==> src/rtl/gpr_pkg.sv <==
// ============================================================================
// Module   : gpr_pkg
// Brief    : Shared GPR write types, register indices and the partial-write
//            merge helper.
// Revision : 1.0 - initial release
// ============================================================================
`default_nettype none

package gpr_pkg;

  typedef enum logic [1:0] {
    BYTE  = 2'b00,
    WORD  = 2'b01,
    DWORD = 2'b10,
    RSVD  = 2'b11
  } gpr_size_t;

  localparam logic [2:0] GPR_EAX = 3'd0;
  localparam logic [2:0] GPR_ECX = 3'd1;
  localparam logic [2:0] GPR_EDX = 3'd2;
  localparam logic [2:0] GPR_EBX = 3'd3;
  localparam logic [2:0] GPR_ESP = 3'd4;
  localparam logic [2:0] GPR_EBP = 3'd5;
  localparam logic [2:0] GPR_ESI = 3'd6;
  localparam logic [2:0] GPR_EDI = 3'd7;

  // Byte accesses alias AH..BH onto EAX..EBX through index bit 2.
  function automatic logic [2:0] gpr_target(input gpr_size_t size, input logic [2:0] index);
    gpr_target = (size == BYTE) ? {1'b0, index[1:0]} : index;
  endfunction

  function automatic logic [31:0] gpr_merge(
    input logic [31:0] base,
    input logic [31:0] data,
    input gpr_size_t   size,
    input logic [2:0]  index
  );
    logic [31:0] merged;
    merged = base;
    case (size)
      BYTE: begin
        if (index[2]) merged[15:8] = data[7:0];
        else          merged[7:0]  = data[7:0];
      end
      WORD:    merged[15:0] = data[15:0];
      default: merged       = data;
    endcase
    return merged;
  endfunction

endpackage

`default_nettype wire

==> src/rtl/gpr_write_arbiter_rr_arbiter.sv <==
// ============================================================================
// Module   : rr_arbiter
// Brief    : Round-robin one-hot arbiter; owns the most-recently-granted pointer.
// Revision : 1.0 - initial release
// ============================================================================
`default_nettype none

module rr_arbiter #(
  parameter int WIDTH = 3
) (
  input  logic             clock,
  input  logic             reset,
  input  logic [WIDTH-1:0] request,
  input  logic             enable,
  input  logic             advance,
  output logic [WIDTH-1:0] grant
);

  localparam int LW = $clog2(WIDTH);
  localparam logic [LW-1:0] C_LAST_INIT = LW'(WIDTH - 1);

  logic [LW-1:0] r_last;
  logic [LW-1:0] w_grant_idx;
  logic [LW-1:0] w_cand;
  logic          w_found;

  // Search starts one past the last winner and wraps, so the last winner
  // is considered only after everyone else.
  always_comb begin
    grant       = '0;
    w_grant_idx = r_last;
    w_found     = 1'b0;
    w_cand      = '0;
    for (int k = 1; k <= WIDTH; k++) begin
      w_cand = LW'((int'(r_last) + k) % WIDTH);
      if (enable && !w_found && request[w_cand]) begin
        grant[w_cand] = 1'b1;
        w_grant_idx   = w_cand;
        w_found       = 1'b1;
      end
    end
  end

  always_ff @(posedge clock or negedge reset) begin
    if (!reset) begin
      r_last <= C_LAST_INIT;
    end else if (advance) begin
      r_last <= w_grant_idx;
    end
  end

endmodule

`default_nettype wire

==> src/rtl/gpr_write_arbiter.sv <==
// ============================================================================
// Module   : gpr_write_arbiter
// Brief    : Shares the GPR file write port among sized writeback requesters,
//            merging partial writes with bypass of the in-flight write.
// Revision : 1.0 - initial release
// ============================================================================
`default_nettype none

module gpr_write_arbiter
  import gpr_pkg::*;
#(
  parameter int REQUESTERS = 3
) (
  input  logic                    clock,
  input  logic                    reset,
  input  logic                    hold,
  input  logic [REQUESTERS-1:0]   req_valid,
  output logic [REQUESTERS-1:0]   req_ready,
  input  logic [2*REQUESTERS-1:0] req_size,
  input  logic [3*REQUESTERS-1:0] req_index,
  input  logic [32*REQUESTERS-1:0] req_data,
  input  logic [255:0]            gpr_read_32,
  output logic                    write_enable,
  output logic [2:0]              write_index,
  output logic [31:0]             write_data
);

  logic [REQUESTERS-1:0] w_grant;
  logic                  w_enable;
  logic                  w_accept;
  logic [1:0]            w_sel_size;
  logic [2:0]            w_sel_index;
  logic [31:0]           w_sel_data;
  gpr_size_t             w_size;
  logic [2:0]            w_target;
  logic [31:0]           w_base;
  logic [31:0]           w_merged;

  // Ready is also suppressed while reset is asserted.
  assign w_enable = ~hold & reset;

  rr_arbiter #(
    .WIDTH (REQUESTERS)
  ) u_rr_arbiter (
    .clock   (clock),
    .reset   (reset),
    .request (req_valid),
    .enable  (w_enable),
    .advance (w_accept),
    .grant   (w_grant)
  );

  assign req_ready = w_grant;
  assign w_accept  = |w_grant;

  always_comb begin
    w_sel_size  = '0;
    w_sel_index = '0;
    w_sel_data  = '0;
    for (int i = 0; i < REQUESTERS; i++) begin
      if (w_grant[i]) begin
        w_sel_size  = req_size[2*i +: 2];
        w_sel_index = req_index[3*i +: 3];
        w_sel_data  = req_data[32*i +: 32];
      end
    end
  end

  assign w_size   = gpr_size_t'(w_sel_size);
  assign w_target = gpr_target(w_size, w_sel_index);

  // The register file only sees the in-flight write one cycle later.
  assign w_base = (write_enable && (write_index == w_target))
                ? write_data
                : gpr_read_32[{w_target, 5'd0} +: 32];

  assign w_merged = gpr_merge(w_base, w_sel_data, w_size, w_sel_index);

  always_ff @(posedge clock or negedge reset) begin
    if (!reset) begin
      write_enable <= 1'b0;
      write_index  <= GPR_EAX;
      write_data   <= '0;
    end else begin
      write_enable <= w_accept;
      if (w_accept) begin
        write_index <= w_target;
        write_data  <= w_merged;
      end
    end
  end

endmodule

`default_nettype wire
==> config.mk <==
export PLATFORM = ihp-sg13g2
export DESIGN_NAME = gpr_write_arbiter
export DESIGN_NICKNAME = d
export VERILOG_FILES = /design/src/rtl/gpr_pkg.sv /design/src/rtl/gpr_write_arbiter_rr_arbiter.sv /design/src/rtl/gpr_write_arbiter.sv
export SDC_FILE = /design/constraint.sdc
export NUM_CORES = 1
export LEC_CHECK = 0
export BUFFER_PORTS_ARGS = -buffer_cell sg13g2_buf_4
export CORE_MARGIN = 24
export CORE_UTILIZATION = 38
export CTS_CLUSTER_DIAMETER = 60
export DETAILED_ROUTE_END_ITERATION = 10
export PLACE_DENSITY = 0.8
export SLEW_MARGIN = 20
export SYNTH_ARGS = -nofsm -noshare
export SYNTH_HDL_FRONTEND = slang
export SYNTH_SLANG_ARGS = --single-unit
==> constraint.sdc <==
create_clock -name clock -period 1.57 [get_ports clock]
set_input_delay 0.0785 -clock clock [delete_from_list [all_inputs] [get_ports clock]]
set_output_delay 0.0785 -clock clock [all_outputs]
set_load 0.03 [all_outputs]
==> summary.md, run 1 <==
| Metric | Value |
|---|---|
| Outcome | finished, violations left |
| Failing checks | negative setup slack |
| Worst EP arrival | 1.82 ns |
| Slew Viols, Final | 0 |
| Fmax | 556 MHz |
| Hold_sp | req_valid[1] |
| Die width | 189 µm |
| Crit path max fanout | 5 |
| Synthesized area | 7530 µm² |
| Hold path cells | 3 |
| Final Cycle Share | 115% |
| Post-Place Cells | ~930 |
| Worst skew pair latency | 0.17 ns |
| Worst reg2reg path endpoint | write_data[20] |
| Worst Hold End | u_rr_arbiter.r_last[0] |
| Mux contribution to synthesized area | ~17% |
| Pre-antenna DRT Iters | 5 |
| Core Rows | 36 |
| Main combinational cell family by area after synthesis | compound AO/OA/AOI/OAI gates |
| GPL Wtd Cong | 0.639 |
| Num ports | 412 |
| Via/cell ratio | roughly 6.2 |
| Worst vdd ir | between 9 and 10 mV |
| Die ar. | roughly 36000 µm² |
| Fin cells | 971 |
| Largest net degree at the start of global routing | 9 |
| Final Hold Viols | 0 |
| Synth Warn # | 1 |
| Max-fanout violation count | 0 |
| Total GRT Usage | between 10% and 20% |
| R2R setup slack | -0.23 ns |
| Max stage delay on crit path | 0.20 ns |
| Hold Slack | 0.155 ns |
| DPL Wire Length | 31200 µm |
| GRT Residual Overflow | 0 |
| I/O Buffers | 347 |
| Synthesized Nets | 882 |
| Clk sinks | 38 |
| Seq/Total Area, Yosys | between 20% and 30% |
| Share of layout cells above drive strength 1 | 46.7% |
| Fraction of the mapped netlist area in compound gates | 27.8% |
| Starting Density | 39.3% |
| Vias in the first global route | 6272 |
| First-pass GRT wire length | 50000 µm |
| Syn Area/Cell | ~15 µm² |
| Max cap viols | 0 |
| Final wirelength | about 36000 µm |
| Worst r2r src | u_rr_arbiter.r_last[0] |
| Tapcells | 0 |
| Post-route ant nets | 0 |
| Total number of vias | 6037 |
| Reg2Reg Depth | 14 |
| Worst slew pin tran | 0.238 ns |
| CP Cell Sequence | buf_2 > nand3b_1 > nand3b_1 > buf_1 > buf_1 > buf_1 > and2_2 > buf_1 > nor3_2 > inv_1 > nand2b_1 > buf_1 > nor3_1 > a221oi_1 |
| Final min period | 1.80 ns |
| CTS root buf | buf_8 |
| # diodes | 0 |
| Instance count of the mapped netlist | a little over 500 |
| Per-cell routed wire length | 36.6 µm |
| XOR/XNOR Fraction of Synth Area | 0% |
| Pre-CTS setup slack | -0.351 ns |
| Worst Setup End Kind | flop |
| PwrDens | around 460 nW/µm² |
| Slew HR | 90.5% |
| Die height | roughly 190 µm |
| Req. time, crit path | 1.59 ns |
| RSZ-0062 raised after global routing | true |
| Register bit total from synthesis | 38 |
| TritonCTS clock tree | built |
| Final setup viols | 32 |
| Clock buffer count from CTS | 9 |
| Initial DRC Count | 489 |
| Clock Pin Slew Worst Setup and Hold Paths | 0.03 ns |
| Critical Path Slowest Stage Cell | dfrbpq_2 |
| Area Overhead vs Synth | 84.7% |
| Max H-tree Level | 3 |
| Hold Crit Class | input pin to flop |
| Cell mode on critical path | buf_1 |
| Post-Route Utilization | between 70% and 80% |
| Final worst slack | -0.230 ns |
| Worst Setup Path Type | flop to flop |
| Post-synthesis simple-gate area fraction | 18.5% |
| Clock Path Buffers | 2 |
| Commonest non-fill, non-tap cells in the layout | buf_4 (359), buf_1 (93), a221oi_1 (62), a22oi_1 (46), mux2_1 (37) |
| Clk_skew | 0.00262 ns |
| Core area | 19100 µm² |
| DRC viols | 0 |
| Post-layout nets | roughly 1.3k |
| Crit start category | flop |
| Commonest non-fill, non-tap cell in the layout | buf_4 |
| Distinct cells, synth | 31 |
| Static leakage | 484 nW |
| Initial antenna violation count | 0 |
==> timing repair <==
item / 4_1_cts / 5_1_grt
resized for setup: 29 / 19
setup buffers: 22 / 11
pin swaps: 28 / 24
endpoints found under the setup margin: 33 / 34
endpoints found under the hold margin: 0 / 0
hold buffers: 0 / 0
==> cells by family (layout without fill, tap and decap cells) <==
| logic type | after synthesis | count (layout) |
|---|---|---|
| AND/OR/NAND/NOR | 150 | 150 |
| buffers and inverters | 93 | 555 |
| flip-flops | 38 | 38 |
| AO/OA/AOI/OAI | 175 | 175 |
| multiplexers | 53 | 53 |
==> how the worst max path moves through the flow <==
stage / from / endpoint / slack (ns) / cells past startpoint
final: u_rr_arbiter.r_last[0] / write_data[20] / -0.23 / 14
after global routing: u_rr_arbiter.r_last[0] / write_data[27] / -0.37 / 14
after CTS: u_rr_arbiter.r_last[0] / write_data[20] / -0.17 / 13
after detailed placement: u_rr_arbiter.r_last[1] / write_data[29] / -0.35 / 13
after global placement: u_rr_arbiter.r_last[1] / write_data[26] / -0.10 / 11
after floorplan: u_rr_arbiter.r_last[0] / write_data[10] / -0.09 / 10
==> report_power, final <==
| part | switching, mW | internal (mW) | total, mW |
|---|---|---|---|
| sequential | 0.232 | 1.96 | 2.19 |
| clock | 0.269 | 0.424 | 0.694 |
| combinational | 1.67 | 1.85 | 3.52 |
==> critical path, delay by kind of cell (launching register included) <==
kind	cells	cell delay [ns]
AND/OR/NAND/NOR	6	0.61
buffers and inverters	7	0.68
AO/OA/AOI/OAI	1	0.16
flip-flops	1	0.20
==> layout make-up <==
type                    count  area [µm²]
inverters                  34         185
multi-input cells         378        4820
fillers                   850        5240
flip-flops and latches     38        1870
clock buffers               9         212
repair buffers            510        6800
clock inverters             2        10.9
==> state kept, by name, summed over array words and instances, names as in the netlist <==
signal               cells
u_rr_arbiter.r_last      2
write_data              32
write_enable             1
write_index              3
==> synth_stat cells <==
library cell	n	share of area (%)
nor2_2	4	0.58
nor3_1	25	3.0
buf_1	21	2.0
nor2_1	15	1.4
nand3b_1	4	0.68
a21oi_2	1	0.19
nand2_2	1	0.14
nand2_1	28	2.7
o21ai_1	23	2.8
mux4_1	16	8.1
nand3_1	24	2.9
a22oi_1	46	6.6
nor3_2	1	0.22
a21oi_1	21	2.5
dfrbpq_1	38	25
and2_1	16	1.9
a221oi_1	62	12
or2_1	2	0.24
buf_8	8	2.5
mux2_1	37	8.9
inv_1	34	2.5
a21o_1	21	3.5
a21o_2	1	0.19
buf_4	11	2.1
nand4_1	3	0.43
nor2b_1	4	0.48
and3_1	19	3.2
buf_2	18	2.2
nand2b_1	3	0.36
buf_16	1	0.60
and4_1	1	0.19
==> stage by stage <==
stage          total power, mW  cell area [µm²]  TNS [ns]
3_3_place_gp              5.32            13200     -2.92
4_1_cts                   6.28            13700     -4.66
6_report                  6.41            13900     -5.80
5_1_grt                   6.70            13900    -10.16
3_5_place_dp              5.44            13200     -6.94
2_1_floorplan             3.88             7630    -0.979
==> layer usage <==
metal,up-vias,wire [µm],part of all wire [%],global-route usage (%)
Metal5,-,47,0.13,0
Metal4,2,1820,5.1,0.608
Metal3,296,16600,47,21.2
Metal2,2804,17100,48,30.5
Metal1,2935,-,-,-
No activity file was read; power rests on OpenSTA's default activity.
==> run 2: changes to the inputs <==
- MAX_ROUTING_LAYER: unset -> Metal4
==> run 2 against run 1 <==
Effect of this change:
- the flow still finishes with violations (negative setup slack)
- register-to-register slack is essentially flat
- clock-buffer cell count stayed put
- setup slack got worse by 0.0045 ns
- final cell count shrank 0.10%
- first-iteration DRC count grew 3.7%
- critical path type unchanged
==> summary.md, run 2 (synthesis results as in run 1) <==
| Metric | Value |
|---|---|
| Req. time, crit path | 1.59 ns (about the same) |
| Die height | 189 µm (unchanged) |
| Post-route setup TNS | -6.09 ns (was -5.80 ns) |
| RSZ-0062 raised after global routing | true (unchanged) |
| CTS root buf | buf_8 (unchanged) |
| Initial antenna violation count | 0 (unchanged) |
| Max H-tree Level | 3 (unchanged) |
| Commonest non-fill, non-tap cells in the layout | buf_4 (359), buf_1 (91), a221oi_1 (62), a22oi_1 (46), mux2_1 (37) (was buf_4 (359), buf_1 (93), a221oi_1 (62), a22oi_1 (46), mux2_1 (37)) |
| Largest Register | write_data (unchanged) |
| Worst EP arrival | 1.82 ns (about the same) |
| Post-Route Utilization | 72.6% (about the same) |
| Slew HR | 90.5% (about the same) |
| Pre-antenna DRT Iters | 5 (unchanged) |
| Area Overhead vs Synth | 84.6% (was 84.7%) |
| Crit start category | flop (unchanged) |
| Max reg flops | 32 (unchanged) |
| Worst Setup End Kind | flop (unchanged) |
| Final Hold Viols | 0 (unchanged) |
| Final worst slack | -0.234 ns (was -0.230 ns) |
| Max-fanout violation count | 0 (unchanged) |
| Clock Pin Slew Worst Setup and Hold Paths | 0.03 ns (about the same) |
| R2R setup slack | -0.23 ns (about the same) |
| Slew Viols, Final | 0 (unchanged) |
| Clk sinks | 38 (unchanged) |
| Clock Path Buffers | 2 (unchanged) |
| Share of layout cells above drive strength 1 | 46.8% (was 46.7%) |
| First-pass GRT wire length | 50200 µm (was 50000 µm) |
| GRT Residual Overflow | 0 (unchanged) |
| Worst vdd ir | 9.09 mV (was 9.10 mV) |
| PwrDens | 462 nW/µm² (was 461 nW/µm²) |
| Post-Place Cells | 928 (unchanged) |
| Hold Crit Class | input pin to flop (unchanged) |
| Initial DRC Count | 507 (was 489) |
| Hold Slack | 0.170 ns (was 0.155 ns) |
| Per-cell routed wire length | 36.6 µm (about the same) |
| Fin cells | 970 (was 971) |
| Via/cell ratio | 6.22 (about the same) |
| Worst Setup Path Type | flop to flop (unchanged) |
| Routed wl Metal3 | 16700 µm (was 16600 µm) |
| DPL Wire Length | 31200 µm (unchanged) |
| DRC viols | 0 (unchanged) |
| Vias in the first global route | 6314 (was 6272) |
| Final min period | 1.80 ns (about the same) |
| Number of hold buffers added after cts | 0 (unchanged) |
| Total GRT Usage | 17.8% (was 12.8%) |
| Total number of vias | 6030 (was 6037) |
| Outcome | finished, violations left (unchanged) |
| Worst r2r src | u_rr_arbiter.r_last[0] (unchanged) |
| Worst slew pin tran | 0.238 ns (about the same) |
| Clock buffer count from CTS | 9 (unchanged) |
| Final Cycle Share | 115% (about the same) |
| Pre-CTS setup slack | -0.351 ns (unchanged) |
| Final wirelength | 35500 µm (about the same) |
| Biggest regs | write_data: 32 flops, write_index: 3 flops, u_rr_arbiter.r_last: 2 flops (unchanged) |
| GPL Wtd Cong | 0.808 (was 0.639) |
| Die ar. | 35600 µm² (unchanged) |
| Core area | 19100 µm² (unchanged) |
| Worst skew pair latency | 0.17 ns (about the same) |
| Max cap viols | 0 (unchanged) |
| Metal4 wire length | 1870 µm (was 1820 µm) |
| TritonCTS clock tree | built (unchanged) |
| Num ports | 412 (unchanged) |
| Tapcells | 0 (unchanged) |
| # diodes | 0 (unchanged) |
| Core Rows | 36 (unchanged) |
| Final setup viols | 32 (unchanged) |
| Clk_skew | 0.00351 ns (was 0.00262 ns) |
| Failing checks | negative setup slack (unchanged) |
| Commonest non-fill, non-tap cell in the layout | buf_4 (unchanged) |
| Post-route ant nets | 0 (unchanged) |
| Largest net degree at the start of global routing | 9 (unchanged) |
| Top sig layer | Metal4 (was Metal5) |
| Static leakage | 484 nW (about the same) |
| Metal2 WL | 17000 µm (was 17100 µm) |
| Crit path max fanout | 5 (unchanged) |
| Fmax | 554 MHz (was 556 MHz) |
| I/O Buffers | 347 (unchanged) |
| Starting Density | 39.3% (unchanged) |
| Post-layout nets | 1343 (was 1344) |
| Hold_sp | req_data[49] (was req_valid[1]) |
| Die width | 189 µm (unchanged) |
| Crit path from | u_rr_arbiter.r_last[0] (unchanged) |
-- run 2: timing repair --
action / 4_1_cts / 5_1_grt
resized for setup: 29 / 20
setup buffers: 22 / 10
setup endpoints to repair: 33 / 34
pin swaps: 28 / 24
hold endpoints to repair: 0 / 0
-- run 2: worst paths after layout --
kind | end | cells after the start
max | write_data[20] | 13
min | write_data[17] | 4
max reg2reg | write_data[20] | 13
min reg2reg | write_data[23] | 2
max in group asynchronous | write_data[5] | 4
min in group asynchronous | u_rr_arbiter.r_last[1] | 2
-- run 2: routing by layer --
| layer | vias to the layer above | track usage (%) |
|---|---|---|
| Metal5 | - | - |
| Metal4 | 0 | 0.720 |
| Metal3 | 301 | 21.2 |
| Metal2 | 2793 | 30.4 |
| Metal1 | 2936 | - |
-- run 2: report_power, final --
group	total, mW	switching (mW)	internal, mW
Combinational	3.52	1.67	1.85
Clock	0.700	0.275	0.424
Sequential	2.20	0.234	1.96
Total	6.42	2.18	4.24
-- run 2: critical path, cell delays in order (launching register included) --
cell      delay (ns)
dfrbpq_2        0.20
buf_2           0.09
nand3b_1        0.05
nand3b_1        0.19
buf_1           0.12
nand3_1         0.06
buf_2           0.10
buf_1           0.07
nand3_1         0.10
a22oi_1         0.14
and3_2          0.21
buf_2           0.12
nor3_1          0.06
a221oi_1        0.16
-- run 2: stage by stage --
stage | power, mW | area (µm²)
final | 6.42 | 13900
after global routing | 6.70 | 13900
after CTS | 6.28 | 13700
after detailed placement | 5.44 | 13200
after global placement | 5.32 | 13200
after floorplan | 3.88 | 7630
-- run 2: cell type report --
cell class | count | area [µm²]
Fill cell | 853 | 5250
Clock inverter | 2 | 10.9
Clock buffer | 9 | 212
Timing Repair Buffer | 509 | 6800
Inverter | 34 | 185
Multi-Input combinational cell | 378 | 4820
Sequential cell | 38 | 1870
==> run 3: changes to the inputs <==
- CTS_BUF_LIST: unset -> sg13g2_buf_4
==> run 3 against run 2 <==
Effect of this change:
- the run still ends with negative setup slack unresolved
- sequential power about the same
- critical path depth decreased by 2
- clock power is 36% lower
- final cell count is 0.10% higher
- largest power group unchanged
- die area stayed put
- setup slack improved by 0.0060 ns
- final area increased by 0.70%
- clock-buffer cell count unchanged
- critical endpoint unchanged
- global-route usage rose by 0.068 points
- clock skew up 0.0036 ns
- sequential share of layout area down 0.094 points
- combinational power increased by 3%
==> summary.md, run 3 (synthesis results as in run 1) <==
| Metric | Value |
|---|---|
| Outcome | finished, violations left (unchanged) |
| Failing checks | negative setup slack (unchanged) |
| Commonest non-fill, non-tap cells in the layout | buf_4 (365), buf_1 (86), a221oi_1 (62), a22oi_1 (46), mux2_1 (37) (was buf_4 (359), buf_1 (91), a221oi_1 (62), a22oi_1 (46), mux2_1 (37)) |
| Final wirelength | 35700 µm (was 35500 µm) |
| GRT Residual Overflow | 0 (unchanged) |
| Total number of vias | 6055 (was 6030) |
| Die height | 189 µm (unchanged) |
| Metal2 WL | 17300 µm (was 17000 µm) |
| Area Overhead vs Synth | 85.9% (was 84.6%) |
| Max H-tree Level | 3 (unchanged) |
| Die width | 189 µm (unchanged) |
| Hold Crit Class | input pin to flop (unchanged) |
| Clock Path Buffers | 2 (unchanged) |
| # diodes | 0 (unchanged) |
| Slew Viols, Final | 0 (unchanged) |
| Die ar. | 35600 µm² (unchanged) |
| Largest net degree at the start of global routing | 9 (unchanged) |
| Final Cycle Share | 115% (about the same) |
| Post-layout nets | 1344 (was 1343) |
| Post-Route Utilization | 73.1% (was 72.6%) |
| RSZ-0062 raised after global routing | true (unchanged) |
| Worst Setup End Kind | flop (unchanged) |
| Req. time, crit path | 1.65 ns (was 1.59 ns) |
| DRC viols | 0 (unchanged) |
| Final setup viols | 32 (unchanged) |
| Initial DRC Count | 519 (was 507) |
| Critical Path Slowest Stage Cell | dfrbpq_2 (was and3_2) |
| Seq pwr share | 35.0% (was 34.2%) |
| Internal power | 4.10 mW (was 4.24 mW) |
| Worst slew pin tran | 0.260 ns (was 0.238 ns) |
| Total Power | 6.26 mW (was 6.42 mW) |
| Num ports | 412 (unchanged) |
| Final worst slack | -0.228 ns (was -0.234 ns) |
| Crit start category | flop (unchanged) |
| Metal4 wire length | 1710 µm (was 1870 µm) |
| CP Cell Sequence | and2_1 > a221oi_1 > buf_2 > a22oi_1 > buf_1 > nand4_1 > a22oi_1 > and3_2 > buf_2 > nor3_1 > a221oi_1 (was buf_2 > nand3b_1 > nand3b_1 > buf_1 > nand3_1 > buf_2 > buf_1 > nand3_1 > a22oi_1 > and3_2 > buf_2 > nor3_1 > a221oi_1) |
| DPL Wire Length | 31200 µm (unchanged) |
| Net switching power | 2.16 mW (was 2.18 mW) |
| Combinational share of power | 57.8% (was 54.9%) |
| PwrDens | 448 nW/µm² (was 462 nW/µm²) |
| Routed wl Metal3 | 16600 µm (was 16700 µm) |
| Total GRT Usage | 17.8% (about the same) |
| Worst vdd ir | 6.25 mV (was 9.09 mV) |
| Worst Setup Path Type | flop to flop (unchanged) |
| Static leakage | 482 nW (was 484 nW) |
| Share of layout cells above drive strength 1 | 47.7% (was 46.8%) |
| Net Sw Frac | 34.5% (was 34.0%) |
| Worst EP arrival | 1.88 ns (was 1.82 ns) |
| I/O Buffers | 347 (unchanged) |
| Initial antenna violation count | 0 (unchanged) |
| Max cap viols | 0 (unchanged) |
| Final Hold Viols | 0 (unchanged) |
| Clock Pin Slew Worst Setup and Hold Paths | 0.05 ns (was 0.03 ns) |
| Clock Power Share | 7.2% (was 10.9%) |
| Via/cell ratio | 6.24 (was 6.22) |
| Tapcells | 0 (unchanged) |
| Pre-antenna DRT Iters | 4 (was 5) |
| Post-route setup TNS | -5.73 ns (was -6.09 ns) |
| Crit path max fanout | 7 (was 5) |
| Final min period | 1.80 ns (about the same) |
| Pre-CTS setup slack | -0.351 ns (unchanged) |
| Post-route ant nets | 0 (unchanged) |
| Commonest non-fill, non-tap cell in the layout | buf_4 (unchanged) |
| Core area | 19100 µm² (unchanged) |
| Max stage delay on crit path | 0.23 ns (was 0.21 ns) |
| Fmax | 556 MHz (was 554 MHz) |
| Slew HR | 89.6% (was 90.5%) |
| TritonCTS clock tree | built (unchanged) |
| Max-fanout violation count | 0 (unchanged) |
| Core Rows | 36 (unchanged) |
| Hold Slack | 0.108 ns (was 0.170 ns) |
| Max reg flops | 32 (unchanged) |
| GPL Wtd Cong | 0.808 (unchanged) |
| CTS root buf | buf_4 (was buf_8) |
| Clock buffer count from CTS | 9 (unchanged) |
| Vias in the first global route | 6269 (was 6314) |
| Largest Register | write_data (unchanged) |
| Per-cell routed wire length | 36.7 µm (was 36.6 µm) |
| Number of hold buffers added after cts | 0 (unchanged) |
| Starting Density | 39.3% (unchanged) |
| Clk_skew | 0.00707 ns (was 0.00351 ns) |
| First-pass GRT wire length | 50400 µm (was 50200 µm) |
| Worst skew pair latency | 0.23 ns (was 0.17 ns) |
| Clk sinks | 38 (unchanged) |
| Biggest regs | write_data: 32 flops, write_index: 3 flops, u_rr_arbiter.r_last: 2 flops (unchanged) |
[run 3: power by group through the flow]
| stage | Sequential [mW] | Combinational (mW) | Clock [mW] |
|---|---|---|---|
| global placement | 2.16 | 3.16 | 0 |
| global route | 2.23 | 3.82 | 0.496 |
| detailed placement | 2.18 | 3.26 | 0 |
| CTS | 2.18 | 3.43 | 0.458 |
| floorplan | 2.51 | 1.37 | 0 |
| finish | 2.19 | 3.62 | 0.451 |
[run 3: stage by stage]
step           cell area, µm²  cells
2_1_floorplan            7630    509
3_3_place_gp            13200    925
3_5_place_dp            13200    928
4_1_cts                 13700    959
5_1_grt                 14000    971
6_report                14000    971
[run 3: routing by layer]
layer   up-vias  share of wire (%)  global-route usage, %
Metal3      307                 47                   21.0
Metal2     2811                 49                   30.9
Metal4        0                4.8                  0.645
Metal5        -                  0                      -
Metal1     2937                  -                      -
[run 3: critical path, delay by kind of cell, from the launching register on]
kind                   cells  cell delay (ns)
buffers and inverters      3             0.35
flip-flops                 1             0.23
AND/OR/NAND/NOR            4             0.55
AO/OA/AOI/OAI              4             0.53
[run 3: cell type report]
type | instances | area, µm²
multi-input combinational | 378 | 4840
inverter | 34 | 185
sequential | 38 | 1870
fill | 840 | 5150
timing repair buffer | 510 | 6960
clock buffer | 9 | 131
clock inverter | 2 | 10.9
[run 3: path summary, 6_finish.rpt]
path                                     endpoint                    from  slack [ns]  depth (start not counted)
max                                write_data[20]  u_rr_arbiter.r_last[0]       -0.23                         11
min                                write_data[21]            req_data[53]        0.11                          4
max reg2reg                        write_data[20]  u_rr_arbiter.r_last[0]       -0.23                         11
min reg2reg                         write_data[7]           write_data[7]        0.32                          2
max in group asynchronous          write_data[27]                   reset        0.75                          4
min in group asynchronous  u_rr_arbiter.r_last[0]                   reset        0.21                          2
[run 3: repair_timing]
item                       CTS  global route
gates resized for setup     32            34
setup endpoints to repair   34            34
gates cloned                 0             0
setup buffers               20            12
pin swaps                   32            29
